===== src/rtl/mdu_rhl.sv =====
// Iterative multiply/divide unit holding the architectural HI/LO pair.
// Shift-add multiply and restoring divide, one bit per cycle.
module mdu_rhl #(
  parameter int ITER = 32
) (
  input  logic        clk,
  input  logic        rst,
  input  logic        start,
  input  logic [2:0]  op,
  input  logic [31:0] A,
  input  logic [31:0] B,
  input  logic        flush,
  input  logic        RHLSel,
  output logic        busy,
  output logic [31:0] RHLOut
);

  typedef enum logic [1:0] {
    IDLE,
    MUL,
    DIV
  } state_t;

  state_t      state;
  logic [4:0]  count;
  logic [31:0] hi;
  logic [31:0] lo;
  logic [63:0] work;
  logic [31:0] opb;
  logic        s_a;
  logic        s_b;
  logic        dz;

  logic        signed_op;
  logic        a_neg;
  logic        b_neg;
  logic [31:0] a_abs;
  logic [31:0] b_abs;
  logic        is_mthi;
  logic        is_mtlo;
  logic        is_mul;
  logic        is_div;
  logic        last;

  logic [32:0] mul_sum;
  logic [63:0] mul_next;
  logic [63:0] prod_s;

  logic [32:0] div_sh;
  logic        div_ge;
  logic [31:0] div_sub;
  logic [31:0] div_rem;
  logic [63:0] div_next;
  logic [31:0] quo_s;
  logic [31:0] rem_s;

  assign signed_op = ~op[0];
  assign a_neg     = signed_op & A[31];
  assign b_neg     = signed_op & B[31];
  assign a_abs     = a_neg ? -A : A;
  assign b_abs     = b_neg ? -B : B;

  assign is_mthi = start && (op == 3'b100);
  assign is_mtlo = start && (op == 3'b101);
  assign is_mul  = start && (op[2:1] == 2'b00);
  assign is_div  = start && (op[2:1] == 2'b01);
  assign last    = (count == 5'(ITER - 1));

  // work = {partial product, remaining multiplier bits}
  assign mul_sum  = {1'b0, work[63:32]}
                  + (work[0] ? {1'b0, opb} : 33'd0);
  assign mul_next = {mul_sum, work[31:1]};
  assign prod_s   = (s_a ^ s_b) ? -mul_next : mul_next;

  // work = {partial remainder, dividend/quotient}
  assign div_sh   = {work[63:32], work[31]};
  assign div_ge   = (div_sh >= {1'b0, opb});
  assign div_sub  = div_sh[31:0] - opb;
  assign div_rem  = div_ge ? div_sub : div_sh[31:0];
  assign div_next = {div_rem, work[30:0], div_ge};
  assign quo_s    = dz ? 32'hFFFF_FFFF
                  : (s_a ^ s_b) ? -div_next[31:0]
                  : div_next[31:0];
  assign rem_s    = s_a ? -div_next[63:32] : div_next[63:32];

  assign RHLOut = RHLSel ? hi : lo;

  always_ff @(posedge clk or negedge rst) begin
    if (!rst) begin
      state <= IDLE;
      busy  <= 1'b0;
      count <= '0;
      hi    <= '0;
      lo    <= '0;
      work  <= '0;
      opb   <= '0;
      s_a   <= 1'b0;
      s_b   <= 1'b0;
      dz    <= 1'b0;
    end else if (flush) begin
      state <= IDLE;
      busy  <= 1'b0;
    end else begin
      unique case (state)
        IDLE: begin
          unique case (1'b1)
            is_mthi: hi <= A;
            is_mtlo: lo <= A;
            is_mul: begin
              work  <= {32'd0, a_abs};
              opb   <= b_abs;
              s_a   <= a_neg;
              s_b   <= b_neg;
              dz    <= 1'b0;
              count <= '0;
              state <= MUL;
              busy  <= 1'b1;
            end
            is_div: begin
              work  <= {32'd0, a_abs};
              opb   <= b_abs;
              s_a   <= a_neg;
              s_b   <= b_neg;
              dz    <= (B == 32'd0);
              count <= '0;
              state <= DIV;
              busy  <= 1'b1;
            end
            default: ;
          endcase
        end
        MUL: begin
          work  <= mul_next;
          count <= count + 5'd1;
          if (last) begin
            hi    <= prod_s[63:32];
            lo    <= prod_s[31:0];
            state <= IDLE;
            busy  <= 1'b0;
          end
        end
        DIV: begin
          work  <= div_next;
          count <= count + 5'd1;
          if (last) begin
            hi    <= rem_s;
            lo    <= quo_s;
            state <= IDLE;
            busy  <= 1'b0;
          end
        end
        default: begin
          state <= IDLE;
          busy  <= 1'b0;
        end
      endcase
    end
  end

endmodule


===== config.mk =====
export PLATFORM = ihp-sg13g2
export DESIGN_NAME = mdu_rhl
export DESIGN_NICKNAME = d
export VERILOG_FILES = /design/src/rtl/mdu_rhl.sv
export SDC_FILE = /design/constraint.sdc
export NUM_CORES = 1
export LEC_CHECK = 0
export BUFFER_PORTS_ARGS = -buffer_cell sg13g2_buf_2
export CORE_MARGIN = 20
export CORE_UTILIZATION = 52
export DETAILED_ROUTE_END_ITERATION = 8
export GPL_TIMING_DRIVEN = 0
export PLACE_DENSITY = 0.69
export SKIP_LAST_GASP = 1
export SLEW_MARGIN = 5
export SYNTH_ARGS = -nofsm -noshare
export SYNTH_HDL_FRONTEND = slang
export SYNTH_SLANG_ARGS = --single-unit

===== constraint.sdc =====
create_clock -name clk -period 3.7 [get_ports clk]
set_input_delay 0.555 -clock clk [delete_from_list [all_inputs] [get_ports clk]]
set_output_delay 0.555 -clock clk [all_outputs]
set_load 0.01 [all_outputs]

Word-level counts from Yosys, hierarchy flattened
Index checks and enable logic that the tools add are counted.

storage, ports and cells
  register bits = 171
  latch bits = 0
  memory bits (writable) = 0
  ROM bits = 0
  input port bits = 72
  output and inout port bits = 33
  logic and storage cells = 88
  memories kept = 0

operators by class
  add/subtract/negate cells = 8
  multiply operators = 0
  div/mod/pow operators = 0
  $lt $le $gt $ge = 1
  eq/ne operators = 14
  shift-type cells = 0
  multiplexer cells = 30
  bitwise gates (word level) = 5
  reduce and logical (&&, ||, !) cells = 20

operator list
  cell                                            count
  2-to-1 mux 32 bit                               14
  one-hot mux 32 bit (3 select lines)             2
  one-hot mux 64 bit (3 select lines)             1
  2-to-1 mux 64 bit                               2
  negation 32 bit                                 4
  negation 64 bit                                 1
  adder 32 x 32 -> 33 bit                         1
  greater-or-equal comparator 33 x 32 -> 1 bit    1
  logical NOT 32 bit                              1
  subtractor 32 bit                               1
  AND reduction 3 bit                             4
  inequality test 2 bit (second input constant)   5
  one-hot mux 5 bit (2 select lines)              1
  AND reduction 5 bit                             2
  one-hot mux 2 bit (2 select lines)              2
  == test 3 bit (second input constant)           2
  adder 5 x 1 -> 5 bit (second input constant)    1
  == test 5 bit (second input constant)           1
  2-to-1 mux 5 bit                                1
  == test 2 x 1 -> 1 bit (second input constant)  2
  logical AND 1 bit                               4
  logical NOT 2 bit                               2
  2-to-1 mux 2 bit                                2
  inequality test 4 bit (second input constant)   1
  other kinds (12)                                20

Logic depth before layout (Yosys ltp)
Gate-level depths: netlist of the first run.

  word-level depth = 6
  gate-level depth with buffers = 27
  mapped depth without buffers = 16

Least setup slack after synthesis of the first run
OpenSTA, ideal clock, no wires.

  path kind = input -> register
  from = in B[1]
  to = reg dz
  library setup time = 0.128 ns
  arrival time = 2.942 ns
  required time = 3.572 ns
  setup slack = 0.630 ns
  stages = 21
  path buffers = 5
  path through = buf_4 nor4_2 and4_1 buf_2 nand4_1 nor4_1 nand2b_1 or4_1 buf_1 nor3_1 nand2b_1 nor3_2 nand2b_2 or4_1 buf_1 or3_1 buf_2 nor3_1 nor2b_2 nand3b_1 o21ai_1

between the ends
  word-level cells in the longest chain between the ends = 2

RTL lines
  element                             RTL line  RTL
  from (decl)                         11        input logic [31:0] B,
  logical NOT 32 bit                  124       dz <= (B == 32'd0);
  one-hot mux 1 bit (2 select lines)  106       unique case (1'b1)
  to (signal assigned)                124
  to (decl)                           32        logic dz;

Every way passes these cells.
A chain may end at the register's enable or synchronous reset.

Final worst setup path of the first run
  from = reg opb[1]
  to = reg hi[28]

between the ends
  word-level cells in the longest chain between the ends = 6
  elaborated cells on any way between the ends = 12
  classes of those cells = add/sub: 4; order compare: 1; mux: 7

RTL lines
  element                                                              RTL line  RTL
  from (decl)                                                          29        logic [31:0] opb;
  from (signal assigned)                                               111       opb <= b_abs;
  from (signal assigned)                                               121       opb <= b_abs;
  2-to-1 mux 32 bit, or another cell as far along                      71        + (work[0] ? {1'b0, opb} : 33'd0);
  adder 32 x 32 -> 33 bit / 2-to-1 mux 32 bit (equally long branches)  71, 79
  negation 64 bit / negation 32 bit (equally long branches)            73, 84
  2-to-1 mux 64 bit / 2-to-1 mux 32 bit (equally long branches)        73, 84
  2-to-1 mux 32 bit (on tied branches)                                 135, 145
  one-hot mux 32 bit (3 select lines) (*)                              104       unique case (state)
  to (signal assigned)                                                 136       hi <= prod_s[63:32];
  to (signal assigned)                                                 146       hi <= rem_s;
  to (decl)                                                            26        logic [31:0] hi;

Mark *: on every way between the ends. The rest lies on a longest branch, timed or not. The select of a mux whose other input is x is not followed.

==> results.yml, run 1 <==
power_and_ir_drop:
  power.share.switching: 0.419
  share_comb_of_total_power: 0.563
  clock_power_share: 0.167
  power.density_mw_per_mm2: 295
  seq_power_share: 0.269
  total_switching_power_uw: 5020
  worst_ir_drop_vdd_mv: 11.5
  leakage_uw: 1.88
  internal_power_uw: 6960
setup_path:
  slowest_stage: "a221oi_1"
  critical_path_source_type: "flop"
  worst-endpoint-arrival_ns: 3.92
  cp_slowest_stage_delay_ns: 0.24
  worst_path_most_repeated_cell: "buf_2"
  crit_fanout: 8
  timing.setup.critical_path_class: "reg2reg"
  cp.required_ns: 3.98
  worstSetupEndpointType: "flop"
sta:
  worst_pin_slew_ns: 0.530
  finalWorstSetupSlack_ns: 0.0531
  setup_tns_ns: 0
  maxSlewViolCount: 0
  final.hold.worst_slack_ns: 0.286
  number_of_max_fanout_violations_in_the_final_report: 1
  rsz0062_at_grt: "true"
  setup_viol: 0
  timing_hold_violations_final: 0
  min_period_over_period: 0.986
  maxSlewHeadroom: 0.789
  clock-skew-final_ns: 0.0196
  max_freq_ghz: 0.274
  timing.final.crit_period_ns: 3.65
cells_and_area:
  antenna_cells: 0
  synthesis_to_finish_area_growth_pct: 13.6
  final_net_count: 3494
  final_layout_size_suffix_gt1_frac: 0.100
route:
  drt_pre_antenna_iters: 7
  metal4RoutedLength_mm: 19.1
  routedWlPerCell_um: 35.0
  metal3_length_mm: 50.4
  antenna_violating_nets_post_route: 0
  vias_per_cell: 7.15
  metal2Wirelength_mm: 49.8
  wirelength_mm: 120
  total_number_of_vias: 24500
  drc_errors: 0
  drt-initial-drc-count: 2470
logic_synthesis:
  synth_simple_gate_area_share: 0.283
  synthesis.nets: 3085
  syn-cell-area_mm2: 0.0358
  synth-xor-area-share: 0.121
  yosys_top_cell_by_area: "dfrbpq_1"
  synth_top_area_share: 0.234
  ff_latch_count_synth: 171
  synthTopCellsByCount: "380 x nand2_1, 336 x o21ai_1, 309 x nor2_1, 277 x buf_1, 257 x a21oi_1"
  synthTopCellsByArea: "dfrbpq_1 23%, o21ai_1 8.5%, xnor2_1 8.3%, nand2_1 7.7%, a21oi_1 6.5%"
  synth-warning-count: 1
  synth_area_per_cell_um2: 11.9
  synth.distinct_cells: 42
  synth_comb_area_leader: "simple AND/OR/NAND/NOR gates"
  synth_most_common_cell: "nand2_1"
  postSynthCellCount: 3013
  area_fraction_in_compound_gates_after_synthesis: 0.224
  ys.flop_type: "dfrbpq_1"
  synth.yosys.seq_area_share: 0.234
  yosys-mux-area-fraction: 0.0228
run:
  maxCapViolations: 0
cts:
  cts-buffers-inserted: 49
  clockRootBuffer: "buf_8"
  tritoncts_clock_tree: "built"
  cts-htree-levels: 5
  clkLatencyLatePin_ns: 0.40
  cts.hold.buffers_added: 0
  clock_sink_count: 171
  clk_pin_slew_worst_paths_ns: 0.03
  cts-root-to-sink-buffers: 3
global_route:
  antenna_found_initial: 0
  number_of_global_route_vias_before_repair: 22600
  globalRoute.totalOverflow: 0
  pin_count_of_the_biggest_net_entering_global_routing: 17
  grt_first_pass_wirelength_mm: 172
  gr-usage-all-layers: 0.168
floorplan:
  well_tap_count: 0
  dieArea_mm2: 0.0914
  initial_core_utilization: 0.531
  die_width_um: 302
  fp.coreArea_mm2: 0.0674
  die_y_um: 302
  placementRows: 68
  pin_count: 105
placed_design:
  port_buffers: 70
  place.gp.congestion: 0.571
  dp_hpwl_mm: 97.1
  pre_cts_ws_ns: -1.11
outcome:
  run_status: "complete, but fails checks"
  failed_checks: "fanout limit"
hold_path:
  hold_path.class: "reg2reg"
## cell usage in the layout (no fill, tap or decap), types with 70 or more instances in the layout
cell type  netlist  final
buf_1          277    519
nand2_1        380    378
o21ai_1        336    336
nor2_1         309    307
a21oi_1        257    253
xnor2_1        205    205
dfrbpq_1       171    168
buf_2           63    156
inv_1          122    129
xor2_1          94     94
a22oi_1         91     91
nand3_1         71     71
a221oi_1        70     70
## what timing repair did
action,CTS,global route
endpoints found under the setup margin,71,36
resized for setup,58,68
pin swaps,32,41
setup buffers,29,44
## stage by stage
step	util	instances	area (um^2)	total power (uW)
2_1_floorplan	-	3013	35800	7550
3_3_place_gp	0.540	3083	36400	9060
3_5_place_dp	0.565	3311	38100	9430
4_1_cts	0.595	3396	40100	11600
5_1_grt	0.603	3431	40600	12500
6_report	0.603	3431	40600	12000
## worst paths after layout
check / from / endpoint / slack (ns) / depth (start not counted)
setup / recovery: opb[1] / hi[28] / 0.05 / 26
hold / removal: hi[17] / hi[17] / 0.29 / 2
setup reg to reg: opb[1] / hi[28] / 0.05 / 26
hold reg to reg: hi[17] / hi[17] / 0.29 / 2
max in group asynchronous: rst / lo[23] / 1.78 / 7
min in group asynchronous: rst / work[9] / 0.64 / 2
## routing by layer
metal | up-vias | share of wire | track usage
Metal3 | 1921 | 0.42 | 0.256
Metal4 | 110 | 0.16 | 0.0462
Metal2 | 11400 | 0.41 | 0.386
Metal1 | 11100 | - | -
Metal5 | - | 0.0078 | 0.00190
## cell type report
cell class,count,area (um^2)
plain buffers,374,3310
clock buffers,49,1500
clock inverters,11,59.9
fillers,3856,26700
inverters,129,733
multi-input cells,2326,23500
flip-flops and latches,171,8380
repair buffers,371,3190
## power groups by stage
stage / clock network [uW] / logic, uW / registers (uW)
2_1_floorplan: 0 / 4350 / 3200
3_3_place_gp: 0 / 5820 / 3240
3_5_place_dp: 0 / 6200 / 3240
4_1_cts: 2000 / 6370 / 3220
5_1_grt: 2090 / 7190 / 3260
6_report: 2000 / 6750 / 3230
## cells by family after synthesis
kind of cell / after synthesis
compound gates: 804
xor+xnor: 299
buf+inv: 516
flops: 171
mux: 45
simple gates: 1178
## worst max-delay path: cells and delay by family, from the launching register on
family                 cells  cell delay (ns)
multiplexers               2             0.28
flip-flops                 1             0.18
XOR/XNOR                   1             0.18
AND/OR/NAND/NOR            6             0.96
buffers and inverters     10             1.01
AO/OA/AOI/OAI              7             0.90
## sequential cells by signal, summed over array words and instances (netlist names)
name and flops:
opb 32, lo 32, s_a 1, count 5
hi 32, dz 1, busy 1, s_b 1
work 64, state 2
No activity file was read; power rests on OpenSTA's default activity.
==> inputs of run 2 (changes only) <==
--- a/config.mk
+++ b/config.mk
@@ -5,7 +5,8 @@
 export SDC_FILE = /design/constraint.sdc
 export NUM_CORES = 1
 export LEC_CHECK = 0
-export BUFFER_PORTS_ARGS = -buffer_cell sg13g2_buf_2
+export BUFFER_PORTS_ARGS = -buffer_cell sg13g2_buf_4
+export CORE_ASPECT_RATIO = 1.1
 export CORE_MARGIN = 20
 export CORE_UTILIZATION = 52
 export DETAILED_ROUTE_END_ITERATION = 8
==> results.yml, run 2 (synthesis gave the netlist of run 1 again) <==
outcome:
  run_status: "complete, but fails checks"
  failed_checks: "fanout limit"
sta:
  min_period_over_period: 0.971
  maxSlewHeadroom: 0.819
  timing.final.crit_period_ns: 3.59
  setup_viol: 0
  maxSlewViolCount: 0
  final.hold.worst_slack_ns: 0.285
  finalWorstSetupSlack_ns: 0.107
  rsz0062_at_grt: "true"
  clock-skew-final_ns: 0.0167
  worst_pin_slew_ns: 0.454
  number_of_max_fanout_violations_in_the_final_report: 1
  timing_hold_violations_final: 0
  max_freq_ghz: 0.278
run:
  maxCapViolations: 0
setup_path:
  critical_path_source_type: "flop"
  worst-endpoint-arrival_ns: 3.85
  timing.setup.critical_path_class: "reg2reg"
  rr_startpoint: "work[31]"
  worstSetupEndpointType: "flop"
  crit_fanout: 8
  start_point_of_the_critical_path: "work[31]"
  cp.required_ns: 3.96
cts:
  cts-buffers-inserted: 49
  tritoncts_clock_tree: "built"
  clockRootBuffer: "buf_8"
  cts.hold.buffers_added: 0
  cts-htree-levels: 5
  cts-root-to-sink-buffers: 3
  clock_sink_count: 171
  clkLatencyLatePin_ns: 0.39
  clk_pin_slew_worst_paths_ns: 0.03
hold_path:
  hold_path.class: "reg2reg"
  worst_hold_startpoint: "hi[26]"
cells_and_area:
  fillCellCount: 3831
  final_layout_size_suffix_gt1_frac: 0.105
  final_cells: 3452
  final_cell_mix: "534 x buf_1, 377 x nand2_1, 336 x o21ai_1, 308 x nor2_1, 249 x a21oi_1"
  layout.cells.most_common: "buf_1"
  final_net_count: 3515
  synthesis_to_finish_area_growth_pct: 15.5
  area_taken_by_multi_input_logic_gates_mm2: 0.0235
  finalCoreUtilization: 0.608
  register_area_mm2: 0.00839
  antenna_cells: 0
  largest_register_ff_count: 64
  largest_register: "work"
global_route:
  number_of_global_route_vias_before_repair: 22600
  gr-usage-all-layers: 0.168
  globalRoute.totalOverflow: 0
  pin_count_of_the_biggest_net_entering_global_routing: 17
  grt_first_pass_wirelength_mm: 173
  antenna_found_initial: 0
floorplan:
  well_tap_count: 0
  fp.coreArea_mm2: 0.0679
  placementRows: 72
  die_y_um: 315
  initial_core_utilization: 0.526
  dieArea_mm2: 0.0914
  pin_count: 105
  die_width_um: 290
placed_design:
  pre_cts_ws_ns: -1.26
  dp_hpwl_mm: 98.2
  place.gp.congestion: 0.579
  dpl.cell_count: 3312
  port_buffers: 70
power_and_ir_drop:
  power.density_mw_per_mm2: 293
  worst_ir_drop_vdd_mv: 11.8
  leakage_uw: 1.88
route:
  antenna_violating_nets_post_route: 0
  total_number_of_vias: 24600
  highest_layer: "Metal5"
  vias_per_cell: 7.14
  wirelength_mm: 120
  routedWlPerCell_um: 34.8
  drt-initial-drc-count: 2644
  drc_errors: 0
  drt_pre_antenna_iters: 5
  metal3_length_mm: 48.7
  metal2Wirelength_mm: 50.6
  metal4RoutedLength_mm: 20.2
run 2: changes by cell type in the layout (fill, tap and decap cells not counted), sizes merged:
cell,delta
buf,+21
run 2: final timing paths:
| path | end | slack, ns | cells after the start |
|---|---|---|---|
| min in group asynchronous | work[20] | 0.70 | 3 |
| min | hi[26] | 0.28 | 2 |
| min reg2reg | hi[26] | 0.28 | 2 |
| max reg2reg | lo[29] | 0.11 | 27 |
| max | lo[29] | 0.11 | 27 |
| max in group asynchronous | hi[10] | 2.06 | 6 |
run 2: per-layer routing:
layer | up-vias | global-route usage
Metal3 | 1990 | 0.242
Metal2 | 11400 | 0.400
Metal1 | 11200 | -
Metal4 | 97 | 0.0533
Metal5 | - | 0.000150
run 2: power breakdown:
part           total, uW  internal, uW  switching, uW
Clock               1990          1300            697
Combinational       6900          2690           4200
Sequential          3230          3110            119
Total              12100          7100           5020
run 2: cell type report:
type                    count  area share
clock inverters            11     0.00145
inverters                 129      0.0176
repair buffers            395      0.0926
plain buffers             371      0.0801
multi-input cells        2326       0.569
clock buffers              49      0.0364
flip-flops and latches    171       0.203
run 2: timing repair:
item	4_1_cts	5_1_grt
resized for setup	72	78
pin swaps	31	45
setup endpoints to repair	82	34
setup buffers	51	49
run 2: critical path, cell delays in order (launching register included):
cell	delay, ns
dfrbpq_2	0.19
buf_8	0.08
nand2b_2	0.13
a221oi_1	0.18
buf_1	0.12
o21ai_1	0.06
buf_2	0.12
and4_2	0.13
or3_1	0.17
buf_8	0.09
a22oi_1	0.16
buf_4	0.17
and2_1	0.10
buf_4	0.10
buf_4	0.11
buf_8	0.09
buf_8	0.08
buf_16	0.08
a21oi_1	0.09
buf_1	0.15
buf_2	0.17
buf_1	0.16
buf_2	0.18
nor2_1	0.10
xnor2_1	0.11
o21ai_1	0.08
a21oi_1	0.18
a22oi_1	0.08
run 2: stage by stage:
step | setup TNS [ns] | area [um^2] | power [uW]
6_report | 0 | 41300 | 12100
5_1_grt | -0.321 | 41300 | 12700
4_1_cts | 0 | 40600 | 11700
3_5_place_dp | -47.07 | 38400 | 9480
3_3_place_gp | -0.807 | 36800 | 9070
2_1_floorplan | 0 | 35800 | 7550
==> inputs of run 3 (changes only) <==
--- a/config.mk
+++ b/config.mk
@@ -8,10 +8,9 @@
 export BUFFER_PORTS_ARGS = -buffer_cell sg13g2_buf_4
 export CORE_ASPECT_RATIO = 1.1
 export CORE_MARGIN = 20
-export CORE_UTILIZATION = 52
+export CORE_UTILIZATION = 41
 export DETAILED_ROUTE_END_ITERATION = 8
-export GPL_TIMING_DRIVEN = 0
-export PLACE_DENSITY = 0.69
+export GPL_TIMING_DRIVEN = 1
 export SKIP_LAST_GASP = 1
 export SLEW_MARGIN = 5
 export SYNTH_ARGS = -nofsm -noshare
==> results.yml, run 3 (synthesis gave the netlist of run 1 again) <==
sta:
  setup_viol: 0
  rsz0062_at_grt: "false"
  final.hold.worst_slack_ns: 0.283
  max_freq_ghz: 0.288
  maxSlewHeadroom: 0.800
  timing.final.crit_period_ns: 3.47
  maxSlewViolCount: 0
  worst_pin_slew_ns: 0.503
  min_period_over_period: 0.938
  timing_hold_violations_final: 0
  setup_tns_ns: 0
  clock-skew-final_ns: 0.0227
  number_of_max_fanout_violations_in_the_final_report: 1
cts:
  clk_pin_slew_worst_paths_ns: 0.02
  cts-htree-levels: 5
  tritoncts_clock_tree: "built"
  cts-root-to-sink-buffers: 3
  clkLatencyLatePin_ns: 0.31
  clock_sink_count: 171
  cts-buffers-inserted: 49
  cts.hold.buffers_added: 0
  clockRootBuffer: "buf_16"
cells_and_area:
  largest_register: "work"
  final_cell_mix: "380 x nand2_1, 342 x buf_1, 336 x o21ai_1, 309 x nor2_1, 257 x a21oi_1"
  antenna_cells: 0
  final_layout_size_suffix_gt1_frac: 0.0633
  largest_register_ff_count: 64
  layout.cells.most_common: "nand2_1"
  finalCoreUtilization: 0.451
  register_area_mm2: 0.00838
  area_taken_by_multi_input_logic_gates_mm2: 0.0233
  fillCellCount: 5436
  final_net_count: 3205
  synthesis_to_finish_area_growth_pct: 8.53
global_route:
  grt_first_pass_wirelength_mm: 141
  number_of_global_route_vias_before_repair: 20600
  gr-usage-all-layers: 0.105
  pin_count_of_the_biggest_net_entering_global_routing: 17
  globalRoute.totalOverflow: 0
  antenna_found_initial: 0
floorplan:
  placementRows: 81
  initial_core_utilization: 0.415
  die_y_um: 350
  fp.coreArea_mm2: 0.0861
  well_tap_count: 0
  dieArea_mm2: 0.112
  die_width_um: 322
  pin_count: 105
setup_path:
  cp_slowest_stage_delay_ns: 0.33
  reg2regPathDepth: 17
  reg2reg_slack_ns: 0.23
  timing.setup.critical_path_class: "reg2reg"
  crit_path_cell_trace: "nor2b_1 > nor3_1 > or4_1 > and4_1 > or3_1 > a22oi_1 > and2_1 > nor3_1 > nor4_1 > and4_1 > nand3_1 > buf_1 > nor4_2 > a21oi_1 > xnor2_1 > a221oi_1 > a22oi_1"
  worst-endpoint-arrival_ns: 3.65
  critPathBufInv: 1
  cp.required_ns: 3.88
  critical_path.top_delay_family: "simple AND/OR/NAND/NOR gates"
  crit_fanout: 8
  slowest_stage: "nor4_1"
  critical_path_source_type: "flop"
  worstReg2RegEnd: "hi[31]"
  rr_startpoint: "opb[6]"
  worstSetupEndpointType: "flop"
route:
  total_number_of_vias: 21600
  antenna_violating_nets_post_route: 0
  routedWlPerCell_um: 29.4
  drc_errors: 0
  wirelength_mm: 92.2
  drt-initial-drc-count: 1615
  drt_pre_antenna_iters: 5
  vias_per_cell: 6.86
hold_path:
  min_delay_path_depth: 2
  worst_hold_startpoint: "hi[17]"
  hold_path.class: "reg2reg"
  worstHoldEndpoint: "hi[17]"
outcome:
  run_status: "complete, but fails checks"
  failed_checks: "fanout limit"
placed_design:
  dp_hpwl_mm: 75.6
  port_buffers: 104
  place.gp.congestion: 0.537
power_and_ir_drop:
  worst_ir_drop_vdd_mv: 6.10
  finalPower_uw: 11700
  leakage_uw: 3.14
  power.density_mw_per_mm2: 302
run:
  maxCapViolations: 0
[run 3: cell types whose count changed in the layout (fill, tap and decap cells not counted), sizes merged]
| cell | before | now |
|---|---|---|
| buf | 815 | 505 |
[run 3: what timing repair did]
item | CTS | global route
resized for setup | 0 | 1
endpoints found under the setup margin | 0 | 6
endpoints found under the hold margin | 0 | 0
setup buffers | 0 | 4
[run 3: where the power goes]
group	total (uW)	internal (uW)	switching [uW]
clock network	2710	1930	779
logic	5540	2150	3390
registers	3470	3110	352
[run 3: tightest hold or removal path: cells and delay by family (launching register included)]
| family | cells | cell delay, ns |
|---|---|---|
| simple gates | 1 | 0.04 |
| compound gates | 1 | 0.04 |
| flops | 1 | 0.17 |
[run 3: area by class of cell]
cell class,count,share of cell area
clock buffers,49,0.0573
clock inverters,11,0.00154
inverters,129,0.0185
multi-input cells,2326,0.600
flip-flops and latches,171,0.216
repair buffers,456,0.106
[run 3: metrics by stage]
stage	setup slack, ns	area [um^2]	std cells
final	0.229	38800	3142
after global routing	0.0482	38800	3142
after CTS	0.302	38800	3138
after detailed placement	0.304	36500	3078
after global placement	0.368	36500	3078
after floorplan	0.630	35800	3013
[run 3: worst max-delay path by stage]
stage / end / cells after the start / start
finish: hi[31] / 17 / opb[6]
global route: hi[31] / 19 / opb[11]
CTS: hi[31] / 18 / opb[6]
detailed placement: hi[31] / 17 / opb[6]
global placement: hi[31] / 17 / opb[6]
floorplan: dz / 21 / B[1]
[run 3: metal layers]
layer | GRT usage | vias up | routed length [um]
Metal5 | 0 | - | 68
Metal3 | 0.168 | 956 | 41300
Metal1 | - | 10500 | -
Metal4 | 0.00538 | 8 | 6360
Metal2 | 0.257 | 10100 | 44500
